File: config.mk
export PLATFORM = ihp-sg13g2
export DESIGN_NAME = spi_slave_sync
export DESIGN_NICKNAME = d
export VERILOG_FILES = /design/src/rtl/spi_pkg.sv /design/src/rtl/spi_sync.sv /design/src/rtl/spi_slave_sync.sv
export SDC_FILE = /design/constraint.sdc
export NUM_CORES = 1
export LEC_CHECK = 0
export BUFFER_PORTS_ARGS = -buffer_cell sg13g2_buf_2
export CORE_MARGIN = 17
export CORE_UTILIZATION = 38
export CTS_CLUSTER_SIZE = 6
export DETAILED_ROUTE_END_ITERATION = 8
export RECOVER_POWER = 25
export SLEW_MARGIN = 20
export SYNTH_ARGS = -nofsm -noshare
export SYNTH_HDL_FRONTEND = slang
export SYNTH_HIERARCHICAL = 1
export SYNTH_SLANG_ARGS = --single-unit
File: constraint.sdc
create_clock -name clk -period 1.2 [get_ports clk]
set_input_delay 0.24 -clock clk [delete_from_list [all_inputs] [get_ports clk]]
set_output_delay 0.24 -clock clk [all_outputs]
set_load 0.005 [all_outputs]
File: src/rtl/spi_pkg.sv
// Shared types and defaults for the synchronous SPI slave.
package spi_pkg;

  localparam int SPI_SYNC_STAGES_DEFAULT = 2;

  localparam logic [0:0] ST_IDLE   = 1'b0;
  localparam logic [0:0] ST_ACTIVE = 1'b1;

  typedef enum logic [0:0] {
    IDLE   = ST_IDLE,
    ACTIVE = ST_ACTIVE
  } spi_state_t;

  typedef enum logic [1:0] {
    MODE0 = 2'd0,
    MODE1 = 2'd1,
    MODE2 = 2'd2,
    MODE3 = 2'd3
  } spi_mode_t;

  // Mode number is {cpol, cpha}.
  function automatic spi_mode_t spi_mode(input logic cpol, input logic cpha);
    return spi_mode_t'({cpol, cpha});
  endfunction

endpackage

File: src/rtl/spi_sync.sv
// Multi-flop synchroniser with registered rise/fall pulses of the synchronised level.
module spi_sync #(
  parameter int   STAGES    = 2,
  parameter logic RESET_VAL = 1'b0
) (
  input  logic clk,
  input  logic rst,
  input  logic d_i,
  output logic q_o,
  output logic rise_o,
  output logic fall_o
);

  logic [STAGES-1:0] sync_q;
  logic              prev_q;
  logic              rise_q;
  logic              fall_q;

  always_ff @(posedge clk) begin
    if (rst) begin
      sync_q <= {STAGES{RESET_VAL}};
      prev_q <= RESET_VAL;
      rise_q <= 1'b0;
      fall_q <= 1'b0;
    end else begin
      sync_q <= {sync_q[STAGES-2:0], d_i};
      prev_q <= sync_q[STAGES-1];
      rise_q <= sync_q[STAGES-1] & ~prev_q;
      fall_q <= ~sync_q[STAGES-1] & prev_q;
    end
  end

  assign q_o    = sync_q[STAGES-1];
  assign rise_o = rise_q;
  assign fall_o = fall_q;

endmodule

File: src/rtl/spi_slave_sync.sv
// SPI slave running entirely in the clk domain: oversampled SCK/SS/MOSI, run-time mode,
// one-word TX holding buffer, multi-word bursts, overrun/underrun pulses.
module spi_slave_sync
  import spi_pkg::*;
#(
  parameter int DATA_LENGTH = 8,
  parameter bit MSB_FIRST   = 1'b0,
  parameter int SYNC_STAGES = SPI_SYNC_STAGES_DEFAULT
) (
  input  logic                   clk,
  input  logic                   rst,
  input  logic                   cpol,
  input  logic                   cpha,
  input  logic                   SS,
  input  logic                   SCK,
  input  logic                   MOSI,
  output logic                   MISO,
  input  logic [DATA_LENGTH-1:0] tx_data,
  input  logic                   tx_valid,
  output logic                   tx_ready,
  output logic [DATA_LENGTH-1:0] rx_data,
  output logic                   rx_valid,
  input  logic                   rx_ready,
  output logic                   busy,
  output logic                   overrun,
  output logic                   underrun,
  output spi_state_t             dbg_state
);

  localparam int CW = (DATA_LENGTH > 1) ? $clog2(DATA_LENGTH) : 1;
  localparam logic [CW-1:0] LAST_BIT = CW'(DATA_LENGTH - 1);

  logic sck_level_unused;
  logic sck_rise, sck_fall;
  logic ss_s, ss_rise, ss_fall;
  logic [SYNC_STAGES-1:0] mosi_sync_q;
  logic mosi_s;

  // SCK level itself is not needed; only its edges are.
  spi_sync #(.STAGES(SYNC_STAGES), .RESET_VAL(1'b0)) u_sck_sync (
    .clk    (clk),
    .rst    (rst),
    .d_i    (SCK),
    .q_o    (sck_level_unused),
    .rise_o (sck_rise),
    .fall_o (sck_fall)
  );

  spi_sync #(.STAGES(SYNC_STAGES), .RESET_VAL(1'b1)) u_ss_sync (
    .clk    (clk),
    .rst    (rst),
    .d_i    (SS),
    .q_o    (ss_s),
    .rise_o (ss_rise),
    .fall_o (ss_fall)
  );

  spi_state_t             state_q, state_d;
  spi_mode_t              mode_q, mode_d;
  logic [CW-1:0]          cnt_q, cnt_d;
  logic [DATA_LENGTH-1:0] rx_shift_q, rx_shift_d;
  logic [DATA_LENGTH-1:0] tx_shift_q, tx_shift_d;
  logic [DATA_LENGTH-1:0] buf_q, buf_d;
  logic                   buf_full_q, buf_full_d;
  logic [DATA_LENGTH-1:0] rx_data_q, rx_data_d;
  logic                   rx_valid_q, rx_valid_d;
  logic                   overrun_q, overrun_d;
  logic                   underrun_q, underrun_d;

  logic cpol_q, cpha_q;
  logic lead_edge, trail_edge, sample_edge, shift_edge;
  logic do_load;
  logic [DATA_LENGTH-1:0] rx_word, tx_next;
  logic tx_bit;

  assign mosi_s = mosi_sync_q[SYNC_STAGES-1];
  assign cpol_q = mode_q[1];
  assign cpha_q = mode_q[0];

  assign lead_edge   = cpol_q ? sck_fall : sck_rise;
  assign trail_edge  = cpol_q ? sck_rise : sck_fall;
  assign sample_edge = cpha_q ? trail_edge : lead_edge;
  assign shift_edge  = cpha_q ? lead_edge : trail_edge;

  assign rx_word = MSB_FIRST ? {rx_shift_q[DATA_LENGTH-2:0], mosi_s}
                             : {mosi_s, rx_shift_q[DATA_LENGTH-1:1]};
  assign tx_next = MSB_FIRST ? {tx_shift_q[DATA_LENGTH-2:0], 1'b0}
                             : {1'b0, tx_shift_q[DATA_LENGTH-1:1]};
  assign tx_bit  = MSB_FIRST ? tx_shift_q[DATA_LENGTH-1] : tx_shift_q[0];

  // Handshakes: a word moves on any clk edge where valid && ready are both high.
  // TX: tx_ready = holding buffer empty. RX: rx_valid holds until a cycle with rx_ready.
  always_comb begin
    state_d    = state_q;
    mode_d     = mode_q;
    cnt_d      = cnt_q;
    rx_shift_d = rx_shift_q;
    tx_shift_d = tx_shift_q;
    buf_d      = buf_q;
    buf_full_d = buf_full_q;
    rx_data_d  = rx_data_q;
    rx_valid_d = rx_valid_q;
    overrun_d  = 1'b0;
    underrun_d = 1'b0;
    do_load    = 1'b0;

    if (rx_valid_q && rx_ready) rx_valid_d = 1'b0;

    if (state_q == IDLE) begin
      if (ss_fall) begin
        state_d = ACTIVE;
        mode_d  = spi_mode(cpol, cpha);
        cnt_d   = '0;
        do_load = ~cpha;
      end
    end else if (ss_rise) begin
      state_d    = IDLE;
      cnt_d      = '0;
      rx_shift_d = '0;
      tx_shift_d = '0;
    end else if (sample_edge) begin
      rx_shift_d = rx_word;
      if (cnt_q == LAST_BIT) begin
        cnt_d = '0;
        if (!rx_valid_q || rx_ready) begin
          rx_data_d  = rx_word;
          rx_valid_d = 1'b1;
        end else begin
          overrun_d = 1'b1;
        end
        do_load = ~cpha_q;
      end else begin
        cnt_d = cnt_q + CW'(1);
      end
    end else if (shift_edge) begin
      // At bit 0 the shifter already holds a fresh word (cpha=0) or must fetch one (cpha=1).
      if (cnt_q == '0) do_load = cpha_q;
      else             tx_shift_d = tx_next;
    end

    if (do_load) begin
      if (buf_full_q) begin
        tx_shift_d = buf_q;
        buf_full_d = 1'b0;
      end else begin
        tx_shift_d = '0;
        underrun_d = 1'b1;
      end
    end

    // Written after the load decision, so a same-cycle write is never bypassed.
    if (tx_valid && !buf_full_q) begin
      buf_d      = tx_data;
      buf_full_d = 1'b1;
    end
  end

  always_ff @(posedge clk) begin
    if (rst) begin
      state_q     <= IDLE;
      mode_q      <= MODE0;
      cnt_q       <= '0;
      rx_shift_q  <= '0;
      tx_shift_q  <= '0;
      buf_q       <= '0;
      buf_full_q  <= 1'b0;
      rx_data_q   <= '0;
      rx_valid_q  <= 1'b0;
      overrun_q   <= 1'b0;
      underrun_q  <= 1'b0;
      mosi_sync_q <= '0;
    end else begin
      state_q     <= state_d;
      mode_q      <= mode_d;
      cnt_q       <= cnt_d;
      rx_shift_q  <= rx_shift_d;
      tx_shift_q  <= tx_shift_d;
      buf_q       <= buf_d;
      buf_full_q  <= buf_full_d;
      rx_data_q   <= rx_data_d;
      rx_valid_q  <= rx_valid_d;
      overrun_q   <= overrun_d;
      underrun_q  <= underrun_d;
      mosi_sync_q <= {mosi_sync_q[SYNC_STAGES-2:0], MOSI};
    end
  end

  assign busy      = (state_q == ACTIVE) && !ss_s;
  assign MISO      = busy & tx_bit;
  assign tx_ready  = ~buf_full_q;
  assign rx_data   = rx_data_q;
  assign rx_valid  = rx_valid_q;
  assign overrun   = overrun_q;
  assign underrun  = underrun_q;
  assign dbg_state = state_q;

endmodule
==> impl_summary.md, run 1 <==
Final layout
For this run, the post-layout net count is 346. The growth of design area from synthesis to finish is 20.9%. The antenna cell count is 0. The proportion of layout cells with a drive suffix above 1 is 0.203. In the layout the commonest cells are 53 x tiehi, 51 x dfrbpq_1, 32 x buf_2, 22 x nand2_1. The finished cells cover 0.00522 mm2. The count of fill cells added during filler insertion is 643. The most common cell after layout, fill and taps aside is tiehi.

Floorplan
The area of the die is 0.0198 mm2. The area of the core is 0.0108 mm2. The die is 141 um tall.

The die boundary width is 141 um. The flow inserted 0 tap cells. For this configuration, the core starts out at a cell density of 0.399.

The site row count is 27. The top-level port count is 32.

Setup path
The worst setup path startpoint is mode_q[0]. The worst register-to-register path begins at mode_q[0]. The delay of the slowest critical-path stage is 200 ps. Following the worst setup path forward leads to its endpoint at rx_data[5]. The maximum fanout count along the critical path is 8. The type of origin of the critical path is a flop. For the worst setup path, the data required time is 1310 ps. The slowest stage cell on the critical path is dfrbpq_2.

The endpoint of the worst register-to-register path is rx_data[5]. The count of buffering cells on the critical path with inverters included is 1. By startpoint and endpoint, the worst setup path is classified as flop to flop. The worst setup path is captured at a flop. The setup check on the worst reg-to-reg path leaves a slack of 40 ps. For the worst setup path, the data arrival time is 1270 ps. Walking the worst path, the cells encountered are xnor2_1, mux2_2, nand4_1, buf_4, mux2_1, nor2b_2. Counting cells, the worst reg-to-reg path comes to 6. The critical path crosses 6 cells after its start point. The kind of cell with the highest combined delay along the critical path is multiplexers.

Yosys
The fraction of synthesized area in multiplexers is 0.0475. The biggest area contributor in the post-synthesis netlist is dfrbpq_1. By area the synthesized netlist is led by dfrbpq_1 60%, a21oi_1 4.0%, nand2_1 3.7%, mux2_1 3.4%, nor2b_1 3.2%. The number of warnings reported in the yosys synthesis log is 5. The synthesized design contains 53 register bits. By area, the combinational part of the netlist is dominated by simple AND/OR/NAND/NOR gates. For this run, the register share of the synthesized area comes to 0.601. Among all flip-flop cells after synthesis, the most frequent one is dfrbpq_1. The compound-cell area share of the yosys netlist came to 0.121. Of the total synthesized cell area, the portion taken by AND, OR, NAND and NOR gates is 0.176. The netlist area before placement is 0.00432 mm2. The parity-gate share of the synthesized area counting xor and xnor cells is 0.00336. After synthesis, the netlist uses 33 different library cells.

The average cell area after synthesis is 19.5 um2. The post-synthesis instance total is 222. The fraction of synthesized cell area taken by the top area cell type is 0.601.

STA
The maximum clock skew at final layout is 5.05 ps. The setup TNS is 0 ps. The worst slew margin relative to its limit is 0.915. The share of the clock period used by the worst path after layout is 0.966. Setup repair after global routing could not meet its margin everywhere.

At the pin with the least slew margin, the transition time is 212 ps. The total count of max-transition violations in the final report is 0. Based on the critical path, the design can be clocked at up to 863 MHz.

The number of max-fanout violations in the final report is 0. The hold violation total from the final report was 0. Setup violations remaining at the end of the flow were counted as 0.

For the finished layout, the period the worst path requires is 1160 ps. The hold slack is 149 ps.

Place
The instance area after placement is 0.00498 mm2. The HPWL after detailed placement is 5100 um. The number of I/O port buffers is 31. The routability congestion estimate is 0.498.

Clocking
The master cell of the clock root buffer is buf_4. Clock tree synthesis found a total of 53 sinks. For this design, the CTS-stage hold fixing added 0 buffers. The clock reaches the later pin of the worst-skew pair after 240 ps. The clock tree synthesis step divided the H-tree into 3 levels. No sink is reached through more buffers than the 2 on the longest clock path. The clock buffer count from CTS is 9.

After clock tree synthesis, the clock-pin slew on the worst setup and hold paths is 50 ps. TritonCTS built the clock tree.

Routing
The detailed router finished its first iteration with 103 violations. The detailed router placed 1,743 vias in this run. In the routed design, unresolved DRC markers number 0. Dividing the detail-routed wire length by the instance count gives 20.1 um. The detailed-route wire length is 6630 um. The antenna violation net count after detailed routing is 0. In the routed layout, each cell is associated on average with a via count of 5.28. Before antenna repair, the detailed router went through 4 iterations.

Power and ir drop
Across the VDD grid, the largest voltage drop is 7.73 mV. The static leakage power is 0.370 uW. Dividing total power by cell area gives a power density of 611 mW/mm2.

Hold path
The path class of the lowest-slack min-delay path is input port to flop.

GRT
The number of global-route vias before repair is 1,849. The first-pass GRT wire length is 10,900 um. Summed over all layers, the global routing overflow is 0. The global-route usage over all layers is 0.0496. The maximum number of pins on one net before global-route repair is 9. The number of antenna violations at the first check in global routing came to 0.

Flow run
The total of max-cap violations is 0.

Outcome
The run finished with clean final reports.
-- timing repair --
item	4_1_cts	5_1_grt
resized for setup	2	14
setup buffers	0	5
pin swaps	1	11
setup endpoints to repair	15	23
-- logic make-up after synthesis --
group	count (synthesis)
and+or+nand+nor	86
DFF	53
AOI/OAI and AO/OA	47
buffers and inverters	21
muxes	11
other	3
xor gates and xnor gates	1
-- cells in the mapped netlist (2+ instances only) --
library cell and n:
nand4_1 2, nand3_1 3, a21o_1 3, buf_8 3, buf_1 3, nor2_2 2, nor2_1 14, buf_2 2
nor2b_1 15, a21oi_1 19, dfrbpq_1 53, a221oi_1 7, nand2b_1 2, a22oi_1 10, or2_1 3, nand2_1 22
inv_1 11, mux2_1 8, a21oi_2 5, tiehi 3, buf_4 2, o21ai_1 3, and2_1 2, nor3_1 14
mux2_2 3
-- power by group --
part / internal [uW] / total (uW) / switching [uW]
Combinational: 44.6 / 119 / 74.1
Clock: 284 / 648 / 364
Sequential: 2410 / 2420 / 14.7
-- cell type report --
| class | instances | area (um2) | area share |
|---|---|---|---|
| flip-flops and latches | 53 | 2600 | 0.498 |
| clock buffers | 9 | 131 | 0.0250 |
| inverters | 11 | 59.9 | 0.0115 |
| multi-input cells | 145 | 1520 | 0.291 |
| repair buffers | 56 | 510 | 0.0977 |
| tie cells | 53 | 385 | 0.0737 |
| clock inverters | 3 | 16.3 | 0.00313 |
-- how the worst min path moves through the flow --
stage	startpoint	end	slack, ps	cells past startpoint
3_5_place_dp	u_sck_sync/sync_q[1]	u_sck_sync/fall_o	240	1
4_1_cts	MOSI	mosi_sync_q[0]	140	2
6_report	MOSI	mosi_sync_q[0]	150	2
3_3_place_gp	u_sck_sync/sync_q[1]	u_sck_sync/fall_o	240	1
5_1_grt	MOSI	mosi_sync_q[0]	120	2
2_1_floorplan	u_ss_sync/prev_q	u_ss_sync/rise_o	230	1
-- sequential cells by signal, summed over array words and instances (netlist names) --
name               flops
u_ss_sync/rise_o       1
u_sck_sync/sync_q      2
underrun               1
mosi_sync_q            2
buf_full_q             1
mode_q                 2
tx_shift_q             8
u_sck_sync/prev_q      1
u_sck_sync/fall_o      1
cnt_q                  3
rx_shift_q             7
rx_data                8
buf_q                  8
u_ss_sync/fall_o       1
u_ss_sync/prev_q       1
rx_valid               1
u_ss_sync/sync_q       2
dbg_state              1
u_sck_sync/rise_o      1
overrun                1
-- metrics by stage --
step / power [uW] / util / std cells / setup WS, ps
2_1_floorplan: 2540 / - / 272 / 48.3
5_1_grt: 3310 / 0.482 / 330 / -24.1
3_5_place_dp: 2570 / 0.460 / 313 / -29.6
3_3_place_gp: 2570 / 0.460 / 313 / 24.9
6_report: 3190 / 0.482 / 330 / 40.7
4_1_cts: 3220 / 0.474 / 325 / 1.80
-- worst reg2reg max path, delay by kind of cell, from the launching register on --
kind	cells	stage delay [ps]
xor+xnor	1	130
buf+inv	1	150
flops	1	200
mux	2	340
simple gates	2	230
-- per-layer routing --
layer / global-route usage / wire length, um
Metal5: 0 / 0
Metal4: 0 / 27
Metal3: 0.0826 / 3100
Metal2: 0.120 / 3500
Note: power is estimated with default switching activity, not from simulation.
==> run 2, diff against run 1 <==
==> constraint.sdc (replaced) <==
create_clock -name clk -period 1.5 [get_ports clk]
set_input_delay 0.3 -clock clk [delete_from_list [all_inputs] [get_ports clk]]
set_output_delay 0.3 -clock clk [all_outputs]
set_load 0.005 [all_outputs]
==> run 2 against run 1 <==
- clock power shrank 20%
- via count is 5.5% lower
- first-iteration DRC count fell by 34%
- final area decreased by 2.9%
- sequential cell count is the same
- die area unchanged
- wire length fell by 3.2%
- sequential share of layout area up 1.4 points
- critical path type unchanged
- highest routed layer unchanged
==> impl_summary.md, run 2 (synthesis gave the netlist of run 1 again) <==
Final layout
The proportion of layout cells with a drive suffix above 1 is 0.160 (-0.0432). From synthesis to final layout, the design area changed by 17.4%. In the layout the commonest cells are 53 x dfrbpq_1, 53 x tiehi, 28 x buf_2, 22 x nand2_1, 19 x a21oi_1.

The area of the multi-input gates is 0.00150 mm2 (-1.4%). The antenna cell count came to 0 (unchanged). The number of nets at the end of the flow came to 335 (-3.2%). The area used by sequential logic in the layout is 0.00260 mm2 (-0.14%).

The count of fill cells added during filler insertion is 679 (+5.6%). The core utilization of the finished layout is 0.468 (-0.0139).

Floorplan
The area of the die is 0.0198 mm2 (unchanged). The starting utilization of the core area is 0.399 (unchanged). The area of the core was 0.0108 mm2 (unchanged).

The die boundary width was 141 um (unchanged). The site row count was 27 (unchanged). The top-level port count is 32 (unchanged). The die height was 141 um (unchanged). The number of tap instances is 0 (unchanged).

Setup path
Traced cell by cell, the critical path runs through xnor2_1, mux2_2, nor4_2, a221oi_1, nor3_1. The delay of the slowest critical-path stage is 340 ps (+140 ps). For this design, the slowest cell found on the critical path is nor4_2. The arrival time at the worst endpoint came to 1480 ps (+210 ps).

The nature of the critical path endpoint is a flop. The maximum fanout count along the critical path is 7 (-1). The count of buffering cells on the critical path with inverters included was 0 (-1).

The type of origin of the critical path is a flop. The critical path data required time came to 1600 ps (+290 ps). On the critical path the largest part of the delay comes from simple AND/OR/NAND/NOR gates. The startpoint-to-endpoint class of the critical path is flop to flop.

Routing
The wire length per cell was 20.1 um (+0.13%). The wire length on Metal4 is 23 um (-15%). The vias after detailed routing came to 1,647 (-5.5%).

The initial detailed-routing violation count is 68 (-34%). The antenna violation net count after detailed routing is 0 (unchanged). The routed length on Metal3 was 2940 um (-5.0%).

The number of vias per cell after detailed routing is 5.16 (-2.2%). The detailed-route wire length is 6420 um (-3.2%). The post-route Metal2 wirelength is 3450 um (-1.5%). The iteration count of the initial detailed-routing pass is 4 (unchanged). The DRC violation count after routing is 0 (unchanged).

GRT
The global route total overflow came to 0 (unchanged). The first-pass GRT wire length is 10,600 um (-3.4%). The global-route usage over all layers is 0.0479 (-0.00174).

The number of antenna violations at the first check in global routing was 0 (unchanged). The number of global-route vias before repair is 1,733 (-6.3%). The maximum number of pins on one net before global-route repair is 9 (unchanged).

STA
The share of the clock period used by the worst path after layout is 0.922 (-0.0443). The total count of max-transition violations in the final report came to 0 (unchanged). The maximum achievable frequency is 723 MHz (-16%). The number of max-fanout violations in the final report is 0 (unchanged).

The post-route minimum period is 1380 ps (+223 ps). Setup repair after global routing left no endpoint under its margin. The maximum clock skew at final layout is 3.79 ps (-1.26 ps). The hold slack is 214 ps (+65.0 ps).

The slew at the pin closest to its max-slew limit was 357 ps (+145 ps). The worst slew margin relative to its limit was 0.858 (-0.0577). The final setup violation count is 0 (unchanged). The hold violation total from the final report was 0 (unchanged).

Hold path
The path class of the lowest-slack min-delay path is input port to flop.

Power and ir drop
The static leakage power is 0.371 uW (+0.34%). The power per cell area is 503 mW/mm2 (-18%). The overall power after layout was 2550 uW (-20%). The worst IR drop on VDD came to 4.89 mV (-37%).

Clocking
The clock insertion delay at the later pin of the skew report is 230 ps (about the same). The largest buffer count on any clock path is 2 (unchanged). The clock buffer count from CTS came to 9 (unchanged). The total clock sinks is 53 (unchanged).

TritonCTS built the clock tree. The number of H-tree levels came to 3 (unchanged). The number of gates resized after cts is 0 (-2). The number of buffers inserted to repair setup after CTS is 1 (+1). The clock transition at the register clock pins on the worst setup and hold paths after CTS is 50 ps (about the same). The number of buffers inserted by hold repair at cts is 0 (unchanged). The root buffer cell chosen for the clock tree is buf_4.

Flow run
The total of max-cap violations is 0 (unchanged).

Place
The number of I/O port buffers is 31 (unchanged). The HPWL after detailed placement is 4950 um (-2.9%). The routability congestion estimate is 0.495 (-0.58%).

Outcome
The run finished with clean final reports.
[run 2: cell count changes in the layout (fill, tap and decap cells not counted), moves of 3 or more]
cell / change
nor2b_1: +5
buf_1: -3
buf_4: -3
nor2b_2: -5
buf_2: -4
[run 2: cell type report]
type / instances / share of cell area
clock inverter: 3 / 0.00322
multi-input combinational: 145 / 0.295
tie: 53 / 0.0759
timing repair buffer: 45 / 0.0759
clock buffer: 9 / 0.0258
sequential: 53 / 0.512
inverter: 11 / 0.0118
[run 2: where the power goes]
group | total, uW | internal (uW) | switching, uW
sequential | 1940 | 1930 | 10.7
clock | 520 | 227 | 292
combinational | 92.9 | 34.1 | 58.8
[run 2: stage by stage]
stage | setup slack, ps | cells | setup TNS [ps] | area [um2]
floorplan | 348 | 272 | 0 | 4680
global placement | -26.0 | 306 | -175 | 4920
detailed placement | -59.2 | 306 | -445 | 4920
CTS | 123 | 319 | 0 | 5080
global route | 7.40 | 319 | 0 | 5070
finish | 117 | 319 | 0 | 5070
[run 2: routing by layer]
metal,vias to the layer above,part of all wire,GRT usage
Metal1,952,-,-
Metal2,685,0.54,0.113
Metal3,10,0.46,0.0817
Metal4,0,0.0036,0
Metal5,-,0,0
[run 2: path summary, 6_finish.rpt]
path,startpoint,to,slack [ps],cells after the start
max,mode_q[1],tx_shift_q[2],120,5
min,SCK,u_sck_sync/sync_q[0],210,2
max reg2reg,mode_q[1],tx_shift_q[2],120,5
min reg2reg,u_sck_sync/sync_q[1],u_sck_sync/fall_o,260,1
==> run 3, diff against run 2 <==
--- a/config.mk
+++ b/config.mk
@@ -7,7 +7,8 @@
 export LEC_CHECK = 0
 export BUFFER_PORTS_ARGS = -buffer_cell sg13g2_buf_2
 export CORE_MARGIN = 17
-export CORE_UTILIZATION = 38
+export CORE_UTILIZATION = 33
+export CTS_BUF_LIST = sg13g2_buf_8
 export CTS_CLUSTER_SIZE = 6
 export DETAILED_ROUTE_END_ITERATION = 8
 export RECOVER_POWER = 25
==> run 3 against run 2 <==
- clock skew down 2.2 ps
- count of clock-buffer cells in the layout unchanged
- first-iteration DRC count decreased by 35%
- global-route usage decreased by 0.55 points
- sequential power is essentially flat
- final cell count stayed put
==> impl_summary.md, run 3 (synthesis gave the netlist of run 1 again) <==
Routing
The detailed-route wire length is 6340 um (-1.2%). The number of vias per cell after detailed routing is 5.19 (+0.61%). The iteration count of the initial detailed-routing pass is 4 (unchanged).

The DRC violation count after routing was 0 (unchanged). The wire length per cell is 19.9 um (-1.2%). The vias after detailed routing is 1,657 (+0.61%). The antenna violation net count after detailed routing was 0 (unchanged). The initial detailed-routing violation count was 44 (-35%).

Clocking
The number of buffers inserted by hold repair at cts is 0 (unchanged). The clock insertion delay at the later pin of the skew report is 170 ps (-60 ps). The clock buffer count from CTS was 9 (unchanged). The total clock sinks is 53 (unchanged). The number of H-tree levels is 3 (unchanged).

The tree is rooted in a buf_8. TritonCTS built the clock tree. The clock transition at the register clock pins on the worst setup and hold paths after CTS is 30 ps (-20 ps). The largest buffer count on any clock path is 2 (unchanged).

Final layout
The number of nets at the end of the flow came to 335 (unchanged). The proportion of layout cells with a drive suffix above 1 is 0.150 (-0.00940). The core utilization of the finished layout is 0.413 (-0.0556). The growth of design area from synthesis to finish is 19.2%.

The final standard cell area without fillers is 0.00515 mm2 (+1.5%). The top cell types in the final layout, fill and taps aside, are 53 x dfrbpq_1, 53 x tiehi, 25 x buf_2, 22 x nand2_1. The count of fill cells added during filler insertion is 780 (+15%). The antenna cell count was 0 (unchanged).

GRT
The global-route usage over all layers came to 0.0424 (-0.00549). The number of antenna violations at the first check in global routing is 0 (unchanged). The global route total overflow is 0 (unchanged).

The number of global-route vias before repair is 1,793 (+3.5%). The first-pass GRT wire length is 10,600 um (+0.34%). The maximum number of pins on one net before global-route repair was 9 (unchanged).

Setup path
The worst-case register-to-register setup slack is 170 ps (+50 ps). The delay of the slowest critical-path stage came to 310 ps (-30 ps). The critical path data required time is 1540 ps (-60 ps).

Among cell families on the critical path, the largest total delay comes from simple AND/OR/NAND/NOR gates. The startpoint-to-endpoint class of the critical path is flop to flop. The worst setup path is launched from a flop. The count of buffering cells on the critical path with inverters included is 0 (unchanged). The maximum fanout count along the critical path is 7 (unchanged).

The worst setup path is captured at a flop. The largest individual stage delay along the critical path comes from the cell nor4_2. Walking the worst path, the cells encountered are xnor2_1, mux2_2, nor4_2, a221oi_1, nor3_1.

The arrival time at the worst endpoint is 1370 ps (-110 ps).

Place
The number of I/O port buffers is 31 (unchanged). The HPWL after detailed placement is 5080 um (+2.6%). The routability congestion estimate is 0.470 (-5.2%). The instance area after placement was 0.00492 mm2 (unchanged).

STA
The total count of max-transition violations in the final report came to 0 (unchanged). The post-route minimum period is 1330 ps (-54.9 ps). The number of max-fanout violations in the final report is 0 (unchanged). The maximum achievable frequency is 753 MHz (+4.1%). The worst slew margin relative to its limit is 0.857 (-0.000887). The maximum clock skew at final layout is 1.57 ps (-2.22 ps). The slew at the pin closest to its max-slew limit is 359 ps (+2.22 ps). Setup repair after global routing left no endpoint under its margin. The share of the clock period used by the worst path after layout is 0.885 (-0.0366). The hold violation total from the final report is 0 (unchanged). The final setup violation count is 0 (unchanged).

Floorplan
The die height is 148 um (+5.5%). The area of the die is 0.0220 mm2 (+11%). The site row count is 29 (+7.4%). The starting utilization of the core area is 0.346 (-0.0526).

The number of tap instances is 0 (unchanged). The die boundary width was 148 um (+5.5%). The top-level port count is 32 (unchanged). The area of the core was 0.0125 mm2 (+15%).

Flow run
The total of max-cap violations is 0 (unchanged).

Power and ir drop
The power per cell area is 546 mW/mm2 (+8.6%). The static leakage power came to 0.477 uW (+29%). The worst IR drop on VDD came to 6.07 mV (+24%).

Outcome
The run finished with clean final reports.

Hold path
The min-delay analysis places its worst path in the category flop to flop.
[run 3: area by class of cell]
class	instances	area (um2)	area share
Sequential cell	53	2600	0.505
Multi-Input combinational cell	145	1500	0.291
Tie cell	53	385	0.0748
Timing Repair Buffer	45	379	0.0737
Clock buffer	9	212	0.0413
Inverter	11	59.9	0.0116
Clock inverter	3	16.3	0.00317
[run 3: final timing paths]
kind,startpoint,to,cells past startpoint
min,u_sck_sync/sync_q[1],u_sck_sync/fall_o,1
min reg2reg,u_sck_sync/sync_q[1],u_sck_sync/fall_o,1
max reg2reg,mode_q[1],tx_shift_q[5],5
max,mode_q[1],tx_shift_q[5],5
[run 3: repair_timing]
action	4_1_cts	5_1_grt
gates resized for setup	0	0
hold endpoints to repair	0	0
setup buffers	1	0
setup endpoints to repair	8	0
[run 3: layer usage]
layer | wire [um] | up-vias | GRT usage
Metal2 | 3340 | 690 | 0.104
Metal4 | 79 | 0 | 0
Metal3 | 2920 | 16 | 0.0695
Metal1 | - | 951 | -
Metal5 | 0 | - | 0
[run 3: where the power goes]
| group | switching, uW | internal, uW |
|---|---|---|
| registers | 10.5 | 1940 |
| clock network | 324 | 447 |
| logic | 58.7 | 34.1 |
[run 3: per-stage QoR]
step | setup WS (ps) | TNS (ps) | hold WS, ps | power [uW] | cells
final | 172 | 0 | 252 | 2810 | 319
after global routing | 45.0 | 0 | 260 | 2910 | 319
after CTS | 173 | 0 | 254 | 2840 | 319
after detailed placement | -55.2 | -346 | 245 | 2060 | 306
after global placement | 0.239 | 0 | 239 | 2060 | 306
after floorplan | 348 | 0 | 232 | 2030 | 272
